## src/rtl/wb_sel_pkg.sv

```systemverilog
// Shared definitions for the writeback-select stage.
//   a_sel_e      : write-address select encodings (rt / rd / link / illegal)
//   SRC_*        : conventional write-data source indices
//   DATA_W_DEF / ADDR_W_DEF : default datapath and register-address widths
package wb_sel_pkg;

  typedef enum logic [1:0] {
    A_SEL_RT   = 2'b00,
    A_SEL_RD   = 2'b01,
    A_SEL_LINK = 2'b10,
    A_SEL_BAD  = 2'b11
  } a_sel_e;

  localparam int DATA_W_DEF = 32;
  localparam int ADDR_W_DEF = 5;

  localparam int SRC_ALU = 0;
  localparam int SRC_DM  = 1;
  localparam int SRC_PC8 = 2;

endpackage

```

## src/rtl/wb_sel_pipe_src_mux.sv

```systemverilog
// wb_src_mux: combinational NSRC-way write-data selector.
//   src_data in  NSRC*DATA_W  packed sources, source k = [k*DATA_W +: DATA_W]
//   d_sel    in  SEL_W        source index
//   data     out DATA_W       selected source (zero when index is out of range)
//   bad      out 1            index >= NSRC
module wb_src_mux
  import wb_sel_pkg::*;
#(
  parameter int DATA_W = DATA_W_DEF,
  parameter int NSRC   = 3,
  parameter int SEL_W  = 2
) (
  input  logic [NSRC*DATA_W-1:0] src_data,
  input  logic [SEL_W-1:0]       d_sel,
  output logic [DATA_W-1:0]      data,
  output logic                   bad
);

  always_comb begin
    data = '0;
    bad  = 1'b1;
    for (int k = 0; k < NSRC; k++) begin
      if (d_sel == SEL_W'(k)) begin
        data = src_data[k*DATA_W +: DATA_W];
        bad  = 1'b0;
      end
    end
  end

endmodule

```

## src/rtl/wb_sel_pipe.sv

```systemverilog
// wb_sel_pipe: registered MEM/WB writeback-select stage.
// Merges write-address select (rt/rd/link) and NSRC-way write-data select,
// suppresses x0 writes, flags illegal selects (sticky) and counts committed
// writes. Optional GRF read bypass enabled by defining WB_BYPASS_EN.
// Ports:
//   clk, reset (sync, active-high), stall (hold), flush (bubble)
//   in_valid, instr (rt=[20:16], rd=[15:11]), a_sel, d_sel, src_data
//   wb_valid, wb_we, wb_addr, wb_data : registered GRF write port
//   sel_err : sticky illegal-select flag, wb_cnt : committed-write counter
//   byp_raddr, byp_rdata_i -> byp_rdata_o : GRF read data after bypass
module wb_sel_pipe
  import wb_sel_pkg::*;
#(
  parameter int DATA_W   = DATA_W_DEF,
  parameter int ADDR_W   = ADDR_W_DEF,
  parameter int NSRC     = 3,
  parameter int SEL_W    = 2,
  parameter int LINK_REG = 31
) (
  input  logic                   clk,
  input  logic                   reset,
  input  logic                   stall,
  input  logic                   flush,
  input  logic                   in_valid,
  input  logic [31:0]            instr,
  input  logic [1:0]             a_sel,
  input  logic [SEL_W-1:0]       d_sel,
  input  logic [NSRC*DATA_W-1:0] src_data,
  output logic                   wb_valid,
  output logic                   wb_we,
  output logic [ADDR_W-1:0]      wb_addr,
  output logic [DATA_W-1:0]      wb_data,
  output logic                   sel_err,
  output logic [31:0]            wb_cnt,
  input  logic [ADDR_W-1:0]      byp_raddr,
  input  logic [DATA_W-1:0]      byp_rdata_i,
  output logic [DATA_W-1:0]      byp_rdata_o
);

  a_sel_e              a_sel_p0;
  logic [ADDR_W-1:0]   addr_p0;
  logic [DATA_W-1:0]   data_p0;
  logic                d_bad_p0;
  logic                sel_bad_p0;
  logic                we_p0;

  logic                vld_p1;
  logic                we_p1;
  logic [ADDR_W-1:0]   addr_p1;
  logic [DATA_W-1:0]   data_p1;
  logic                err_p1;
  logic [31:0]         cnt_p1;

  logic                unused_bits;

  // ---- stage p0: combinational address/data select ----
  assign a_sel_p0 = a_sel_e'(a_sel);

  always_comb begin
    addr_p0 = '0;
    case (a_sel_p0)
      A_SEL_RT:   addr_p0 = ADDR_W'(instr[20:16]);
      A_SEL_RD:   addr_p0 = ADDR_W'(instr[15:11]);
      A_SEL_LINK: addr_p0 = ADDR_W'(LINK_REG);
      default:    addr_p0 = '0;
    endcase
  end

  wb_src_mux #(
    .DATA_W (DATA_W),
    .NSRC   (NSRC),
    .SEL_W  (SEL_W)
  ) u_src_mux (
    .src_data (src_data),
    .d_sel    (d_sel),
    .data     (data_p0),
    .bad      (d_bad_p0)
  );

  assign sel_bad_p0 = (a_sel_p0 == A_SEL_BAD) | d_bad_p0;
  // x0 is hard-wired zero in the GRF, so a write there is never enabled.
  assign we_p0      = in_valid & ~sel_bad_p0 & (addr_p0 != '0);

  // ---- stage p1: MEM/WB boundary register ----
  always_ff @(posedge clk) begin
    if (reset) begin
      vld_p1  <= 1'b0;
      we_p1   <= 1'b0;
      addr_p1 <= '0;
      data_p1 <= '0;
      err_p1  <= 1'b0;
      cnt_p1  <= '0;
    end else if (flush) begin
      vld_p1  <= 1'b0;
      we_p1   <= 1'b0;
      addr_p1 <= '0;
      data_p1 <= '0;
    end else if (!stall) begin
      vld_p1 <= in_valid;
      if (in_valid && sel_bad_p0) begin
        // Illegal select on a live instruction: drop the write, latch error.
        we_p1   <= 1'b0;
        addr_p1 <= '0;
        data_p1 <= '0;
        err_p1  <= 1'b1;
      end else begin
        we_p1   <= we_p0;
        addr_p1 <= addr_p0;
        data_p1 <= data_p0;
      end
      if (we_p0) begin
        cnt_p1 <= cnt_p1 + 32'd1;
      end
    end
  end

  assign wb_valid = vld_p1;
  assign wb_we    = we_p1;
  assign wb_addr  = addr_p1;
  assign wb_data  = data_p1;
  assign sel_err  = err_p1;
  assign wb_cnt   = cnt_p1;

  // ---- bypass: combinational from the registered write port ----
`ifdef WB_BYPASS_EN
  assign byp_rdata_o = (we_p1 && (addr_p1 == byp_raddr) && (byp_raddr != '0))
                       ? data_p1 : byp_rdata_i;
`else
  assign byp_rdata_o = byp_rdata_i;
`endif

  // Instruction fields outside rt/rd are not needed at this stage.
  assign unused_bits = ^{instr[31:21], instr[10:0], byp_raddr};

endmodule

```

## config.mk

```make
export PLATFORM = ihp-sg13g2
export DESIGN_NAME = wb_sel_pipe
export DESIGN_NICKNAME = d
export VERILOG_FILES = /design/src/rtl/wb_sel_pkg.sv /design/src/rtl/wb_sel_pipe_src_mux.sv /design/src/rtl/wb_sel_pipe.sv
export SDC_FILE = /design/constraint.sdc
export NUM_CORES = 1
export LEC_CHECK = 0
export BUFFER_PORTS_ARGS = -buffer_cell sg13g2_buf_2
export CAP_MARGIN = 40
export CORE_MARGIN = 24
export CORE_UTILIZATION = 51
export CTS_CLUSTER_SIZE = 8
export DETAILED_ROUTE_END_ITERATION = 10
export PLACE_DENSITY = 0.93
export SLEW_MARGIN = 10
export SYNTH_ARGS = -nofsm -noshare
export SYNTH_HDL_FRONTEND = slang
export SYNTH_HIERARCHICAL = 1
export SYNTH_SLANG_ARGS = --single-unit
```

## constraint.sdc

```tcl
create_clock -name clk -period 3.35 [get_ports clk]
set_input_delay 0.67 -clock clk [delete_from_list [all_inputs] [get_ports clk]]
set_output_delay 0.67 -clock clk [all_outputs]
set_load 0.1 [all_outputs]
```

## ihp-sg13g2_excerpts/config.mk

```make
# Some lines of ihp-sg13g2/config.mk
# The design's config.mk overrides what is set with ?=.
export DONT_USE_CELLS += \
sg13g2_lgcp_1 \
sg13g2_sighold \
sg13g2_slgcp_1 \
sg13g2_dfrbp_2
export IO_PLACER_V ?= Metal2
export IO_PLACER_H ?= Metal3
export CORE_MARGIN ?= 17.5
export PLACE_DENSITY ?= 0.65
export MIN_ROUTING_LAYER    ?= Metal2
export MAX_ROUTING_LAYER    ?= Metal5
```

## ihp-sg13g2_excerpts/tech.lef

```lef
# Some lines of ihp-sg13g2/lef/sg13g2_tech.lef
LAYER Metal2
  TYPE ROUTING ;
  DIRECTION VERTICAL ;
  PITCH 0.48 ;
  WIDTH 0.20 ;
END Metal2
LAYER Metal3
  TYPE ROUTING ;
  DIRECTION HORIZONTAL ;
  PITCH 0.42 ;
  WIDTH 0.20 ;
END Metal3
LAYER Metal4
  TYPE ROUTING ;
  DIRECTION VERTICAL ;
  PITCH 0.48 ;
  WIDTH 0.20 ;
END Metal4
LAYER Metal5
  TYPE ROUTING ;
  DIRECTION HORIZONTAL ;
  PITCH 0.42 ;
  WIDTH 0.20 ;
END Metal5
# Some lines of ihp-sg13g2/lef/sg13g2_stdcell.lef
SITE CoreSite
  CLASS CORE ;
  SIZE 0.48 BY 3.78 ;
END CoreSite
```

## ihp-sg13g2_excerpts/setRC.tcl

```tcl
# Some lines of ihp-sg13g2/setRC.tcl
# kohm/um and pF/um, for estimates until the routed wires are extracted.
set_layer_rc -layer Metal2 -resistance 2.53519E-03 -capacitance 1.69121E-04
set_layer_rc -layer Metal3 -resistance 1.54329E-03 -capacitance 1.82832E-04
set_layer_rc -layer Metal4 -resistance 6.31424E-04 -capacitance 1.66454E-04
set_layer_rc -layer Metal5 -resistance 6.84051E-04 -capacitance 8.57431E-05
set_wire_rc -signal -resistance 2.07259E-03 -capacitance 1.73072E-04
set_wire_rc -clock -resistance 2.48603E-03 -capacitance 1.44812E-04
```

## ihp-sg13g2_excerpts/cells.lib

```liberty
/* Excerpt of the cell library that the flow read, with its values unchanged. It holds, for a
   selection of cell families, the type with the most instances after synthesis of run 1. It also
   covers part of the worst setup path after layout of run 1. Some of that path's arcs have their
   delay table, in full. Everything else is left out. */
/* ihp-sg13g2/lib/sg13g2_stdcell_typ_1p20V_25C.lib */
library (sg13g2_stdcell_typ_1p20V_25C) {
  delay_model : table_lookup;
  capacitive_load_unit (1,pf);
  leakage_power_unit : "1pW";
  time_unit : "1ns";
  voltage_unit : "1V";
  nom_temperature : 25;
  nom_voltage : 1.2;
  operating_conditions (sg13g2_stdcell_typ_1p20V_25C) {
    process : 1;
    temperature : 25;
    voltage : 1.2;
  }
  lu_table_template (TIMING_DELAY_7x7ds1) {
    variable_1 : input_net_transition;
    variable_2 : total_output_net_capacitance;
  }
  cell (sg13g2_buf_1) {
    area : 7.2576;
    cell_leakage_power : 110.317;
    pin (X) {
      direction : "output";
      function : "A";
    }
    pin (A) {
      direction : "input";
      capacitance : 0.00226339;
    }
  }
  cell (sg13g2_buf_2) {
    area : 9.072;
    pin (X) {
      direction : "output";
      function : "A";
      timing () {
        related_pin : "A";
        timing_sense : positive_unate;
        timing_type : combinational;
        cell_fall (TIMING_DELAY_7x7ds1) {
          index_1 ("0.0186, 0.0966, 0.174, 0.3294, 0.6408, 1.263, 2.5074");
          index_2 ("0.001, 0.0468, 0.078, 0.1296, 0.216, 0.36, 0.6");
          values ( \
            "0.0610477, 0.122568, 0.157706, 0.215185, 0.311077, 0.470558, 0.736255", \
            "0.0973287, 0.160149, 0.195372, 0.252816, 0.348678, 0.508213, 0.773823", \
            "0.121182, 0.185907, 0.221283, 0.278717, 0.374545, 0.533945, 0.799671", \
            "0.154834, 0.224317, 0.259635, 0.317004, 0.4127, 0.572011, 0.837483", \
            "0.200369, 0.278554, 0.314848, 0.371552, 0.466412, 0.625818, 0.890958", \
            "0.25536, 0.348347, 0.386094, 0.442896, 0.537948, 0.696205, 0.961124", \
            "0.323575, 0.436744, 0.478766, 0.539276, 0.635419, 0.794093, 1.05872" \
          );
        }
      }
    }
    pin (A) {
      direction : "input";
      capacitance : 0.00261926;
    }
  }
  cell (sg13g2_dfrbpq_1) {
    area : 48.9888;
    cell_leakage_power : 510.516;
    pin (Q) {
      direction : "output";
      function : "IQ";
    }
    pin (CLK) {
      direction : "input";
      capacitance : 0.00276968;
    }
    pin (D) {
      direction : "input";
      capacitance : 0.00141962;
    }
    pin (RESET_B) {
      direction : "input";
      capacitance : 0.00508666;
    }
    ff (IQ,IQN) {
      clear : "RESET_B'";
      clocked_on : "CLK";
      next_state : "D";
    }
  }
  cell (sg13g2_mux2_1) {
    area : 18.144;
    cell_leakage_power : 246.339;
    pin (X) {
      direction : "output";
      function : "(!S*A0)+(S*A1)";
    }
    pin (A0) {
      direction : "input";
      capacitance : 0.00278055;
    }
    pin (A1) {
      direction : "input";
      capacitance : 0.00288461;
    }
    pin (S) {
      direction : "input";
      capacitance : 0.00505031;
    }
  }
  cell (sg13g2_nor2_1) {
    area : 7.2576;
    cell_leakage_power : 82.9235;
    pin (Y) {
      direction : "output";
      function : "!(A+B)";
    }
    pin (A) {
      direction : "input";
      capacitance : 0.00304068;
    }
    pin (B) {
      direction : "input";
      capacitance : 0.00291906;
    }
  }
  cell (sg13g2_nor3_2) {
    area : 16.3296;
    pin (Y) {
      direction : "output";
      function : "!(A+B+C)";
      timing () {
        related_pin : "B";
        timing_sense : negative_unate;
        timing_type : combinational;
        cell_rise (TIMING_DELAY_7x7ds1) {
          index_1 ("0.0186, 0.0966, 0.174, 0.3294, 0.6408, 1.263, 2.5074");
          index_2 ("0.001, 0.0468, 0.078, 0.1296, 0.216, 0.36, 0.6");
          values ( \
            "0.0646975, 0.269395, 0.406645, 0.633352, 1.01275, 1.64505, 2.69874", \
            "0.0892436, 0.298488, 0.43628, 0.663492, 1.04352, 1.67575, 2.72967", \
            "0.103805, 0.324675, 0.46273, 0.689967, 1.07028, 1.70316, 2.75697", \
            "0.121817, 0.374676, 0.516109, 0.744561, 1.12484, 1.75806, 2.81241", \
            "0.144463, 0.459076, 0.61494, 0.853322, 1.23753, 1.87139, 2.92623", \
            "0.178861, 0.584793, 0.771326, 1.04058, 1.44919, 2.09473, 3.1501", \
            "0.233236, 0.762208, 1.00207, 1.33103, 1.8054, 2.50736, 3.5984" \
          );
        }
      }
    }
    pin (A) {
      direction : "input";
      capacitance : 0.00575969;
    }
    pin (B) {
      direction : "input";
      capacitance : 0.0057518;
    }
    pin (C) {
      direction : "input";
      capacitance : 0.00557185;
    }
  }
}
```

* Use of the excerpt's cells after synthesis of run 1
** Instances and area
- mux2_1 :: number 77, area of all instances 1397.1 µm²
- dfrbpq_1 :: number 72, area of all instances 3527.2 µm²
- nor2_1 :: number 67, area of all instances 486.3 µm²
- buf_1 :: number 51, area of all instances 370.1 µm²
- buf_2 :: number 9, area of all instances 81.6 µm²
- nor3_2 :: number 3, area of all instances 49.0 µm²
- types not in the excerpt (27) :: number 221, area of all instances 2324.5 µm²
- all cells :: number 500, area of all instances 8235.8 µm²

* Cell delays on the worst setup path of the routed design of run 1
With extracted wires. A load is pins plus wire; the timer also models wire resistance, so a delay can differ from the table's value at that load.
** Start of the path
- Path kind :: input to register
- Input arrival :: 0.6700 ns
** Arc by arc
- buf_2 :: pins A to X, edges fall to fall, wire delay to the input 0.0002 ns, slew at the input 0.0003 ns, output load 0.0172 pF, arc delay 0.0741 ns
- buf_1 :: pins A to X, edges fall to fall, wire delay to the input 0.0001 ns, slew at the input 0.0376 ns, output load 0.0328 pF, arc delay 0.1373 ns
- nor2b_1 :: pins B_N to Y, edges fall to fall, wire delay to the input 0.0002 ns, slew at the input 0.1071 ns, output load 0.0042 pF, arc delay 0.1031 ns
- a22oi_1 :: pins A1 to Y, edges fall to rise, wire delay to the input 0.0000 ns, slew at the input 0.0291 ns, output load 0.0224 pF, arc delay 0.1836 ns
- nand4_1 :: pins B to Y, edges rise to fall, wire delay to the input 0.0004 ns, slew at the input 0.2170 ns, output load 0.0329 pF, arc delay 0.4028 ns
- buf_1 :: pins A to X, edges fall to fall, wire delay to the input 0.0009 ns, slew at the input 0.3875 ns, output load 0.0464 pF, arc delay 0.2536 ns
- nor3_2 :: pins B to Y, edges fall to rise, wire delay to the input 0.0004 ns, slew at the input 0.1504 ns, output load 0.0057 pF, arc delay 0.1215 ns
- mux2_1 :: pins S to X, edges rise to fall, wire delay to the input 0.0000 ns, slew at the input 0.1319 ns, output load 0.0036 pF, arc delay 0.1895 ns
** At the end point
- Arrival time :: 2.1377 ns
- Required time :: 3.5669 ns
- Slack :: 1.4291 ns

==> results by stage, run 1 <==
Run status:
- The run finished, with violations left.
- The final reports fail on max-fanout violations.

Power:
- The peak supply drop is 0.00373 V.
- The share of total power dissipated in the clock network is 29.7%.
- The leakage power total is 374 nW.
- Internal power comes to 1.65 mW.
- Combinational logic is responsible for 12.2% of the overall power.
- Net switching is approximately a fifth of the power.
- For this design the total switching power over the nets is approximately 0.39 mW.
- The sequential share of power is 58.0%.
- For this design the ratio of total power to cell area is 194 nW/um^2.

Setup path:
- Setup slack on the worst reg-to-reg path comes out at 1.54 ns.
- STA classifies the critical path startpoint as a primary input.
- The reg-to-reg endpoint is wb_cnt[26].
- The highest fanout seen on the critical path is 8.
- The required time of the critical path is between 3 and 4 ns.
- The worst setup path is of the primary input to flip-flop kind.
- Counting cells, the worst reg-to-reg path comes to 6.
- The worst flop-to-flop path startpoint is wb_cnt[10].
- The worst setup path is captured at a flip-flop.
- Data arrives at the worst endpoint at 2.14 ns.
- The source of the critical timing path is a_sel[0].

Clock tree:
- Counting the buffers created by CTS gives 17.
- The post-cts hold buffer count is 0.
- The CTS clock-pin slew for the worst setup and hold paths is 0.03 ns.
- The H-tree generated during clock tree synthesis spans 4 levels.
- TritonCTS built the clock tree.
- The tree is rooted in a sg13g2_buf_4.
- The clock latency at the later pin of the worst-skew pair is roughly 0.33 ns.
- The post-CTS setup buffer count is 0.
- The post-cts sizing count is 0.
- The number of buffers between clock root and the deepest sink is 2.
- The number of sinks handled by clock tree synthesis is 72.

STA:
- Of the available clock period, the critical path in the final layout requires 57.3%.
- The total count of max-transition violations in the final report was 0.
- Between clock sinks in the finished design, the worst skew comes to 0.00274 ns.
- The highest attainable clock frequency is 521 MHz.
- The setup violation total in the final timing report is 0.
- The post-route setup TNS is 0 ns.
- The actual transition at the worst max-transition pin is 0.483 ns.
- Setup repair after global routing left no endpoint under its margin.
- The final-report hold violation count came to 0.
- The final period demand of the worst path is approximately 1.9 ns.
- The number of max-fanout violations in the final report came to 1.
- In this run the tightest slew margin relative to its limit is approximately 81%.

Synth:
- The share of the yosys chip area belonging to registers is 42.8%.
- By count the netlist is led by sg13g2_mux2_1, sg13g2_dfrbpq_1, sg13g2_nor2_1.
- The main flop type after synthesis is sg13g2_dfrbpq_1.
- The number of distinct library cells after synthesis is 33.
- Summed over its instances, the top area cell type makes up roughly 43% of the synthesized netlist area.
- The synthesized cell area is 8240 um^2.
- Counting flops and latches in the post-synthesis netlist gives 72.
- The most instantiated library cell after synthesis is sg13g2_mux2_1.
- The synthesized netlist cell count is 500.
- The post-synthesis average cell area is 16.5 um^2.
- Sorting the synthesized cells by area gives the leading types as sg13g2_dfrbpq_1, sg13g2_mux2_1, sg13g2_nor2_1.
- sg13g2_dfrbpq_1 takes more of the synthesized area than any other cell.
- During synthesis, Yosys emitted a total of 4 warnings.

Drt:
- After detailed routing, the average wire length per cell comes to 28.6 um.
- For this run, design rule violations remaining after detail routing come to 0.
- The overall routed net length is 21600 um.
- For this block, the via count after detailed routing is 4318.
- The detailed-routing iteration count for the pre-antenna-repair pass is 4.
- The length of routed Metal4 wiring is 1300 um.
- The number of DRC markers after the initial detailed-route iteration is approximately 310.
- The routed length on Metal2 is 13000 um.
- The detail route stage leaves a number of antenna-violating nets equal to 0.
- The ratio of routed vias to standard cells is 5.70.
- Summed over all nets, wire length on Metal3 after detailed routing comes to 7290 um.

GRT:
- The largest net degree at the start of global routing is 17.
- For this run, the total global-route usage over all layers was measured as 9.34%.
- The number of global-route vias before repair is between 4000 and 5000.
- The initial antenna violation count came to 0.
- The total congestion overflow after global routing is 0.
- The first global-routing pass estimated roughly 32000 um of wire.

Final layout:
- The layout net count is 925.
- After the flow finishes, the layout carries non-filler instances totaling 757.
- The fraction of layout instances using a drive strength above 1 is 28.4%.
- 0 antenna diodes ended up in the layout.
- The area added between synthesis and finish is 27.8%.
- The post-route standard cell area excluding fillers is about 11000 um^2.
- Fill cells in the final layout number 703.

Placement:
- Summing all placed instances gives a cell area of 10100 um^2.
- The HPWL after detailed placement is 18300 um.
- The cell count after placement is 732.
- The routability congestion estimate from global placement is 0.544.
- In this run the tool buffered the top-level ports with 186 buffer cells.

Floorplan:
- The die footprint is around 30000 um^2.
- For this configuration, the core starts out at a cell density of between 50 and 60%.
- The tap cell instance count is 0.
- After floorplanning, the core was divided into 32 placement rows.
- The I/O pin total is 278.
- The vertical extent of the die is 175 um.
- Measured along the x axis, the die boundary spans 175 um.
- The core footprint is 15300 um^2.

Min path:
- The path with the worst hold slack has its endpoint at sel_err.
- The worst min-delay path startpoint is sel_err.
- The number of instances on the worst hold path is 2.
- The min-delay analysis places its worst path in the category flip-flop to flip-flop.

Job:
- The tool flagged a number of max-cap violations equal to 0.
-- flip-flops by register name (all words and copies together), names as in the netlist --
| signal | cells |
|---|---|
| sel_err | 1 |
| wb_addr | 5 |
| wb_cnt | 32 |
| wb_data | 32 |
| wb_valid | 1 |
| wb_we | 1 |
-- worst max path at each step --
stage / to / slack [ns] / depth (start not counted)
after global routing: wb_cnt[26] / 1.35 / 8
after CTS: wb_cnt[26] / 1.44 / 8
final: wb_cnt[26] / 1.43 / 8
after global placement: wb_cnt[27] / 1.20 / 8
after floorplan: wb_cnt[30] / 1.39 / 9
after detailed placement: wb_cnt[26] / 1.09 / 8
-- critical path, cell delays in order --
cell and delay (ns):
sg13g2_buf_2 0.07, sg13g2_buf_1 0.14, sg13g2_nor2b_1 0.10, sg13g2_a22oi_1 0.18
sg13g2_nand4_1 0.40, sg13g2_buf_1 0.25, sg13g2_nor3_2 0.12, sg13g2_mux2_1 0.19
-- power by group through the flow --
stage               Combinational (mW)  Clock, mW  Sequential (mW)
finish                           0.249      0.607             1.18
global route                     0.268      0.657             1.18
CTS                              0.247      0.618             1.18
detailed placement               0.246          0             1.20
global placement                 0.236          0             1.20
floorplan                        0.200          0             1.24
-- routing by layer --
| layer | GRT usage (%) | part of all wire (%) |
|---|---|---|
| Metal2 | 27.0 | 60 |
| Metal4 | 1.15 | 6.0 |
| Metal3 | 11.2 | 34 |
| Metal5 | 0 | 0 |
-- placed cells by master (no fill, tap or decap), drive strengths merged --
cell type  netlist  final
a21o             1      1
nor3            16     16
nor2b           45     45
mux2            77     77
dfrbpq          72     72
buf             68    246
a22oi           42     42
nand3            5      5
nand2           13     13
nand4           13     13
and2             4      4
nand2b           7      7
or2              2      2
and3             1      1
nor4             7      7
o21ai            9      9
or3              7      7
xor2             6      6
inv             15     23
and4             2      2
xnor2            4      4
a21oi           12     12
or4              2      2
tiehi            1     72
nor2            69     69
-- per-stage QoR --
stage / power, mW / hold WS, ns / worst slack, ns / utilization (%)
floorplan: 1.44 / 0.553 / 1.39 / -
global placement: 1.43 / 0.294 / 1.20 / 65.8
detailed placement: 1.44 / 0.303 / 1.09 / 65.8
CTS: 2.05 / 0.312 / 1.44 / 68.7
global route: 2.11 / 0.325 / 1.35 / 68.7
finish: 2.04 / 0.304 / 1.43 / 68.7
-- cell type report --
cell class,instances,area [um^2],share of cell area (%)
Clock inverter,8,43.5,0.414
Inverter,15,81.6,0.776
Sequential cell,72,3530,33.5
Clock buffer,17,392,3.72
Tie cell,72,523,4.96
Multi-Input combinational cell,344,3960,37.6
Timing Repair Buffer,229,2000,19.0
-- kinds of logic after synthesis --
group | Yosys count | share of synthesized area (%)
XOR/XNOR | 10 | 1.76
flip-flops | 72 | 42.8
multiplexers | 77 | 17.0
other | 1 | 0.0881
buffers and inverters | 83 | 9.01
AND/OR/NAND/NOR | 193 | 21.3
AO/OA/AOI/OAI | 64 | 8.00
No activity file was read; power rests on OpenSTA's default activity.
==> run 2: changes to the inputs <==
--- a/config.mk
+++ b/config.mk
@@ -5,13 +5,14 @@
 export SDC_FILE = /design/constraint.sdc
 export NUM_CORES = 1
 export LEC_CHECK = 0
+export ABC_AREA = 1
 export BUFFER_PORTS_ARGS = -buffer_cell sg13g2_buf_2
 export CAP_MARGIN = 40
 export CORE_MARGIN = 24
-export CORE_UTILIZATION = 51
+export CORE_UTILIZATION = 46
 export CTS_CLUSTER_SIZE = 8
 export DETAILED_ROUTE_END_ITERATION = 10
-export PLACE_DENSITY = 0.93
+export PLACE_DENSITY = 0.87
 export SLEW_MARGIN = 10
 export SYNTH_ARGS = -nofsm -noshare
 export SYNTH_HDL_FRONTEND = slang
==> constraint.sdc (replaced) <==
create_clock -name clk -period 2 [get_ports clk]
set_input_delay 0.4 -clock clk [delete_from_list [all_inputs] [get_ports clk]]
set_output_delay 0.4 -clock clk [all_outputs]
set_load 0.1 [all_outputs]
==> results by stage, run 2 <==
STA:
- For this run, the top clock speed supported by timing is 530 MHz.
- The clock tree skew after final layout is 0.00486 ns (+0.00212 ns).
- The final period demand of the worst path is 1.89 ns.
- The final worst-path setup slack is 0.114 ns (-1.32 ns).
- The total count of max-transition violations in the final report is 0 (unchanged).
- Dividing the final minimum period by the clock period gives 94.3%.
- The final-report hold violation count is 0 (unchanged).
- The setup violation total in the final timing report is 0 (unchanged).
- The max-slew headroom at the worst pin is 86.2% (+5.4 points).
- The actual transition at the worst max-transition pin came to 0.347 ns (-0.137 ns).
- The number of max-fanout violations in the final report is 1 (unchanged).

Floorplan:
- The initial core utilization is 47.5% (-6.3 points).
- The width of the die came to 177 um (+0.91%).
- The tap cell instance count is 0 (unchanged).
- The vertical extent of the die is 177 um (+0.91%).
- The core footprint came to 16000 um^2 (+4.7%).
- The cell row count is 33 (+3.1%).
- The die footprint is 31200 um^2 (+1.8%).
- The I/O pin total is 278 (unchanged).

Clock tree:
- The clock latency at the later pin of the worst-skew pair is 0.33 ns (about the same).
- The CTS buffer count is 17 (unchanged).
- The TritonCTS clock tree is built.
- The number of sinks handled by clock tree synthesis was 72 (unchanged).
- The CTS clock-pin slew for the worst setup and hold paths is 0.03 ns (about the same).
- The tree is rooted in a sg13g2_buf_4.
- The number of H-tree branching levels is 4 (unchanged).
- The post-cts hold buffer count came to 0 (unchanged).
- The number of buffers between clock root and the deepest sink is 2 (unchanged).

Setup path:
- The number of cells on the worst reg-to-reg path is 14 (+8).
- The total stage count of the critical path was 14 (+6).
- STA classifies the critical path endpoint as a flip-flop.
- The largest individual stage delay along the critical path comes from the cell sg13g2_dfrbpq_2.
- The kind of critical path is flip-flop to flip-flop.
- The worst path buffer plus inverter count is 1 (-2).
- The critical path arrival came to 2.08 ns (-0.06 ns).
- The kind of cell with the highest combined delay on the critical path is simple AND/OR/NAND/NOR gates.
- The highest fanout seen on the critical path is 4 (-4).
- The peak per-stage delay on the critical path is 0.20 ns (-0.20 ns).
- Walking the worst path, the cells encountered are nand2_1 -> nor2b_1 -> nand3_1 -> nor3_2 -> nand4_1 -> nor3_1 -> nand4_1 -> nor3_2 -> nand3_1 -> buf_4 -> nor3_2 -> xor2_1 -> nand2_1 -> a21oi_1.
- The required time of the critical path came to 2.20 ns (-1.37 ns).
- The critical path's most frequent cell is sg13g2_nor3_2.
- The startpoint class of the critical path is a flip-flop.

GRT:
- The total congestion overflow after global routing is 0 (unchanged).
- The most heavily used metal layer in global routing is Metal2.
- The overall global routing resource usage was 8.79% (-0.55 points).
- The first-pass GRT wire length is 30800 um (-3.7%).
- The Metal3 track demand over resource in global routing is 12.9% (+1.7 points).
- The Metal2 demand-to-capacity share in global routing was 22.9% (-4.2 points).
- The initial antenna violation count is 0 (unchanged).
- The global-route Metal4 utilization is 0.638% (-0.52 points).
- The largest net degree at the start of global routing is 17 (unchanged).
- The number of global-route vias before repair is 4483 (+3.6%).

Drt:
- The detailed-routing iteration count for the pre-antenna-repair pass is 4 (unchanged).
- The routed length per instance is 24.9 um (-13%).
- The residual antenna-violating net count after detailed routing is 0 (unchanged).
- The DRC violation count after routing was 0 (unchanged).
- The length of routed Metal4 wiring is 877 um (-32%).
- The routed length on Metal2 came to 11100 um (-15%).
- The total via count in the routed design is 4432 (+2.6%).
- The ratio of routed vias to standard cells is 5.33 (-6.6%).
- The overall routed net length was 20700 um (-4.3%).
- The number of DRC markers after the initial detailed-route iteration is 193 (-38%).
- The wire length on Metal3 was 8700 um (+19%).

Final layout:
- The fraction of layout instances using a drive strength above 1 was 32.2% (+3.8 points).
- Leaving out fill and tap cells, the most frequent cell in the layout is sg13g2_buf_2.
- The layout net count is 993 (+7.4%).
- The number of antenna diodes is 0 (unchanged).
- The post-route standard cell area excluding fillers is 10300 um^2 (-2.3%).
- Relative to the synthesized area, the layout overhead comes to 35.0%.
- The top cell types in the final layout, fill and taps aside, are sg13g2_buf_2, sg13g2_nand3_1, sg13g2_nand2_1, sg13g2_tiehi, sg13g2_nor2_1.

Synth:
- Ranked by instance count, the synthesized netlist is headed by sg13g2_nand3_1, sg13g2_nand2_1, sg13g2_dfrbpq_1.
- The number of synthesis warnings is 4 (unchanged).
- The simple logic cell fraction of the synthesized area is 33.7% (+12 points).
- The share of the yosys chip area belonging to registers is 46.3% (+3.5 points).
- The main flop type after synthesis is sg13g2_dfrbpq_1.
- The post-synthesis average cell area came to 14.0 um^2 (-15%).
- The biggest area consumer among synthesized cells is sg13g2_dfrbpq_1.
- The area fraction of the dominant cell type after synthesis was 46.3% (+3.5 points).
- The complex-gate fraction of the synthesized area is 8.01% (+0.011 points).
- The number of distinct library cells after synthesis was 29 (-12%).
- The parity-gate share of the synthesized area counting xor and xnor cells is 1.52% (-0.24 points).
- The synthesized netlist cell count was 543 (+8.6%).
- The mux contribution to synthesized area is 0% (-17 points).
- By area, the combinational part of the netlist is dominated by simple AND/OR/NAND/NOR gates.
- The most instantiated library cell after synthesis is sg13g2_nand3_1.
- Ranked by total cell area, the synthesized netlist is headed by sg13g2_dfrbpq_1, sg13g2_nand3_1, sg13g2_nand2_1.
- The synthesis-stage register bit count was 72 (unchanged).
- The synthesized cell area is 7620 um^2 (-7.5%).

Power:
- The leakage power total came to 425 nW (+14%).
- The power share of the clock group is 31.2% (+1.5 points).
- The fraction of power spent switching nets was 19.1% (+0.20 points).
- The relative contribution of combinational cells to total power is 10.6% (-1.6 points).
- The peak supply drop is 0.00454 V (+22%).
- The switching power is 0.651 mW (+69%).
- The power per unit of standard cell area is 331 nW/um^2 (+71%).
- The internal power of the cells was 2.75 mW (+66%).
- The sequential share of power was 58.2% (+0.2 points).

Min path:
- The number of instances on the worst hold path is 3 (+1).
- The class of the tightest hold or removal check is primary input to flip-flop.

Run status:
- The run finished, with violations left.
- The final reports fail on max-fanout violations.

Placement:
- The detailed placement HPWL is 17500 um (-4.5%).
- The port buffer count is 186 (unchanged).
- The routability congestion estimate from global placement is 0.616 (+13%).
- The cell area after placement is 9750 um^2 (-3.4%).
- The pre-CTS setup slack is -0.122 ns (-1.21 ns).

Job:
- The max-capacitance violation count is 0 (unchanged).
-- run 2: timing repair --
action,4_1_cts,5_1_grt
endpoints found under the setup margin,0,6
hold endpoints to repair,0,0
setup buffers,0,2
resized for setup,0,3
-- run 2: logic make-up (layout without fill, tap and decap cells) --
group                     after synthesis  in the layout
and+or+nand+nor                       298            298
buffers and inverters                 104            322
DFF                                    72             72
AOI/OAI and AO/OA                      60             60
xor gates and xnor gates                8              8
other                                   1             72
-- run 2: final timing paths --
kind / endpoint / from / slack (ns)
setup / recovery: wb_cnt[30] / wb_cnt[7] / 0.11
hold / removal: wb_valid / in_valid / 0.27
setup reg to reg: wb_cnt[30] / wb_cnt[7] / 0.11
hold reg to reg: wb_addr[1] / wb_addr[1] / 0.31
-- run 2: layout make-up --
class,count,area [um^2]
inverters,41,241
flip-flops and latches,72,3540
clock buffers,24,443
fillers,824,5760
repair buffers,249,2160
clock inverters,8,43.5
tie cells,72,523
multi-input cells,366,3330
-- run 2: power by group through the flow --
stage,Combinational (mW),Sequential (mW),Clock [mW]
3_5_place_dp,0.354,2.00,0
2_1_floorplan,0.280,2.08,0
6_report,0.360,1.98,1.06
3_3_place_gp,0.346,2.00,0
5_1_grt,0.392,1.98,1.14
4_1_cts,0.356,1.98,1.08
-- run 2: stage by stage --
step / hold slack, ns / std cells / util, % / power, mW / TNS [ns]
finish: 0.268 / 832 / 64.1 / 3.41 / 0
global route: 0.261 / 832 / 64.1 / 3.52 / -0.0722
CTS: 0.260 / 830 / 63.8 / 3.42 / 0
detailed placement: 0.298 / 798 / 60.8 / 2.36 / -0.381
global placement: 0.296 / 798 / 60.8 / 2.35 / 0
floorplan: 0.448 / 614 / - / 2.36 / -0.0610
-- run 2: tightest hold or removal path, delay by kind of cell --
family	cells	cell delay (ns)
buffers and inverters	2	0.10
AOI/OAI and AO/OA	1	0.06
-- run 2: routing by layer --
metal,vias up,part of all wire (%)
Metal1,2318,-
Metal2,1959,54
Metal3,155,42
Metal4,0,4.2
Metal5,-,0
==> run 3: changes to the inputs <==
--- a/config.mk
+++ b/config.mk
@@ -12,9 +12,8 @@
 export CORE_UTILIZATION = 46
 export CTS_CLUSTER_SIZE = 8
 export DETAILED_ROUTE_END_ITERATION = 10
-export PLACE_DENSITY = 0.87
+export PLACE_DENSITY = 0.88
 export SLEW_MARGIN = 10
 export SYNTH_ARGS = -nofsm -noshare
 export SYNTH_HDL_FRONTEND = slang
-export SYNTH_HIERARCHICAL = 1
 export SYNTH_SLANG_ARGS = --single-unit
==> results by stage, run 3 <==
Drt:
- The residual antenna-violating net count after detailed routing is 0 (unchanged).
- The routed length on Metal2 was 12000 um (+7.9%).
- The DRC violation count after routing was 0 (unchanged).
- The ratio of routed vias to standard cells was 5.25 (-1.4%).
- The detailed-routing iteration count for the pre-antenna-repair pass is 4 (unchanged).
- The number of DRC markers after the initial detailed-route iteration is 194 (+0.52%).
- The routed length per instance is 24.5 um (-1.4%).
- The total via count in the routed design came to 4364 (-1.5%).
- The overall routed net length is 20400 um (-1.5%).
- The wire length on Metal3 is 7520 um (-14%).
- The length of routed Metal4 wiring is 858 um (-2.2%).

Final layout:
- The storage element area is 3530 um^2 (-0.46%).
- In the layout the commonest cells are sg13g2_nand2_1, sg13g2_buf_2, sg13g2_dfrbpq_1, sg13g2_tiehi, sg13g2_inv_1.
- The fraction of layout instances using a drive strength above 1 was 26.6% (-5.6 points).
- Leaving out fill and tap cells, the most frequent cell in the layout is sg13g2_nand2_1.
- The multi-input gate area in the final layout was 3210 um^2 (-3.5%).
- The number of antenna diodes is 0 (unchanged).
- The number of inserted filler cells in the final layout is 833 (+1.1%).
- Compared with the post-synthesis result, the final layout area differs by 33.4%.
- The layout net count is 999 (+0.60%).

Floorplan:
- The width of the die came to 175 um (-0.89%).
- The cell row count is 32 (-3.0%).
- The tap cell instance count is 0 (unchanged).
- The initial core utilization is 48.5% (+1.0 points).
- The I/O pin total is 278 (unchanged).
- The die footprint was 30700 um^2 (-1.8%).
- The vertical extent of the die came to 175 um (-0.89%).
- The core footprint came to 15300 um^2 (-4.5%).

STA:
- The post-route setup TNS is 0 ns (unchanged).
- The clock tree skew after final layout was 0.00452 ns (-0.000334 ns).
- The number of max-fanout violations in the final report is 1 (unchanged).
- The portion of the clock cycle consumed by the worst path in the final layout is 92.7% (-1.6 points).
- The final period demand of the worst path is 1.85 ns (-0.0330 ns).
- The final hold slack is 0.283 ns (+0.0150 ns).
- The setup violation total in the final timing report was 0 (unchanged).
- The max-slew headroom at the worst pin is 84.5% (-1.7 points).
- The highest attainable clock frequency is 540 MHz (+1.8%).
- The actual transition at the worst max-transition pin was 0.388 ns (+0.0420 ns).
- The total count of max-transition violations in the final report is 0 (unchanged).
- The final-report hold violation count is 0 (unchanged).

Placement:
- The port buffer count is 186 (unchanged).
- The routability congestion estimate from global placement is 0.562 (-8.8%).
- The detailed placement HPWL is 17400 um (-0.50%).

Setup path:
- In this run the critical register-to-register path is launched from wb_cnt[1].
- The register-to-register setup slack is 0.15 ns (+0.03 ns).
- The highest fanout seen on the critical path is 4 (unchanged).
- The critical path arrival is 2.04 ns (-0.04 ns).
- The peak per-stage delay on the critical path is 0.21 ns (about the same).
- The required time of the critical path is 2.19 ns (about the same).
- The endpoint kind of the worst setup timing path is a flip-flop.
- The source of the critical timing path is wb_cnt[1].
- The reg-to-reg endpoint is wb_cnt[26].
- The largest individual stage delay along the critical path comes from the cell sg13g2_dfrbpq_1.
- STA classifies the critical path startpoint as a flip-flop.
- Traced cell by cell, the critical path runs through nand2_2 -> nor2b_2 -> nand4_1 -> buf_2 -> nor2_2 -> nand4_1 -> buf_2 -> nor3_2 -> nand4_1 -> nor3_2 -> nand2_2 -> nor2_1 -> nor2_1 -> nor3_2.
- The number of cells on the worst reg-to-reg path is 14 (unchanged).
- The worst setup path is of the flip-flop to flip-flop kind.

Clock tree:
- The CTS buffer count came to 17 (unchanged).
- The CTS clock-pin slew for the worst setup and hold paths was 0.03 ns (about the same).
- The post-cts hold buffer count is 0 (unchanged).
- Clock tree synthesis selected as its root buffer the cell sg13g2_buf_4.
- The number of H-tree branching levels was 4 (unchanged).
- The TritonCTS clock tree is built.
- The number of buffers between clock root and the deepest sink is 2 (unchanged).
- The clock latency at the later pin of the worst-skew pair came to 0.33 ns (about the same).
- The number of sinks handled by clock tree synthesis is 72 (unchanged).

Synth:
- The synthesized cell area is 7430 um^2 (-2.4%).
- Counting instances in the post-synthesis netlist gives the leading cell types as sg13g2_nand2_1, sg13g2_dfrbpq_1, sg13g2_buf_1.
- The biggest area contributor in the post-synthesis netlist is sg13g2_dfrbpq_1.
- The synthesized netlist cell count is 570 (+5.0%).
- Sorting the synthesized cells by area gives the leading types as sg13g2_dfrbpq_1, sg13g2_nand2_1, sg13g2_buf_1.
- The number of distinct library cells after synthesis came to 23 (-21%).
- The post-synthesis average cell area was 13.0 um^2 (-7.1%).
- The area fraction of the dominant cell type after synthesis came to 47.5% (+1.1 points).
- The most instantiated library cell after synthesis is sg13g2_nand2_1.
- In the synthesized netlist the dominant register cell turns out to be sg13g2_dfrbpq_1.
- The number of synthesis warnings is 1 (-3).
- The synthesis-stage register bit count is 72 (unchanged).
- The share of the yosys chip area belonging to registers is 47.5% (+1.1 points).

GRT:
- The largest net degree at the start of global routing is 17 (unchanged).
- The total congestion overflow after global routing is 0 (unchanged).
- The first-pass GRT wire length is 30400 um (-1.5%).
- The initial antenna violation count is 0 (unchanged).
- The number of global-route vias before repair is 4310 (-3.9%).
- The overall global routing resource usage is 8.82% (+0.029 points).

Min path:
- The path class of the tightest hold or removal check is primary input to flip-flop.
- In this run the most critical hold path is launched from in_valid.
- The worst hold path terminates at wb_valid.
- The number of instances on the worst hold path is 3 (unchanged).

Power:
- The power per unit of standard cell area came to 336 nW/um^2 (+1.5%).
- The peak supply drop is 0.00750 V (+65%).
- The leakage power total is 387 nW (-8.9%).
- The overall power after layout was 3.33 mW (-2.1%).

Run status:
- The run finished, with violations left.
- The final reports fail on max-fanout violations.

Job:
- The max-capacitance violation count is 0 (unchanged).
[run 3: kinds of logic (layout without fill, tap and decap cells)]
kind of cell,after synthesis,in the layout,share of synthesized area (%)
AO/OA/AOI/OAI,54,54,6.64
AND/OR/NAND/NOR,340,340,36.5
other,1,72,0.0977
flip-flops,72,72,47.5
buffers and inverters,103,293,9.25
[run 3: metrics by stage]
stage | cell area [um^2] | setup slack (ns) | cells | util [%]
after global placement | 9460 | 0.0660 | 804 | 61.7
after detailed placement | 9460 | -0.0149 | 804 | 61.7
after CTS | 9900 | 0.0958 | 829 | 64.6
after floorplan | 7950 | 0.0291 | 641 | -
final | 9920 | 0.147 | 831 | 64.7
after global routing | 9920 | -0.0298 | 831 | 64.7
[run 3: cell type report]
| cell class | count | share of cell area (%) |
|---|---|---|
| Tie cell | 72 | 5.27 |
| Timing Repair Buffer | 225 | 20.0 |
| Clock buffer | 17 | 3.95 |
| Inverter | 43 | 2.38 |
| Sequential cell | 72 | 35.6 |
| Multi-Input combinational cell | 394 | 32.4 |
| Clock inverter | 8 | 0.439 |
[run 3: report_power, final]
part | internal [mW] | switching [mW] | total (mW)
clock network | 0.613 | 0.404 | 1.02
logic | 0.118 | 0.216 | 0.334
registers | 1.97 | 0.00692 | 1.98
[run 3: critical path: cells and delay by family, from the launching register on]
kind	cells	cell delay, ns
buf+inv	2	0.24
flops	1	0.21
simple gates	12	1.26
[run 3: worst max path at each step]
stage                 endpoint  cells past startpoint
floorplan           wb_cnt[29]                     11
global placement    wb_cnt[26]                     14
detailed placement  wb_cnt[26]                     16
CTS                 wb_cnt[26]                     12
global route        wb_cnt[26]                     14
finish              wb_cnt[26]                     14
[run 3: per-layer routing]
layer,vias to the layer above,GRT usage (%),share of wire [%]
Metal3,157,11.6,37
Metal1,2278,-,-
Metal4,0,0.332,4.2
Metal5,-,0,0
Metal2,1929,24.9,59
[run 3: what timing repair did]
| action | in CTS | in global routing |
|---|---|---|
| setup endpoints to repair | 0 | 7 |
| hold endpoints to repair | 0 | 0 |
| setup buffers | 0 | 2 |
| resized for setup | 0 | 0 |
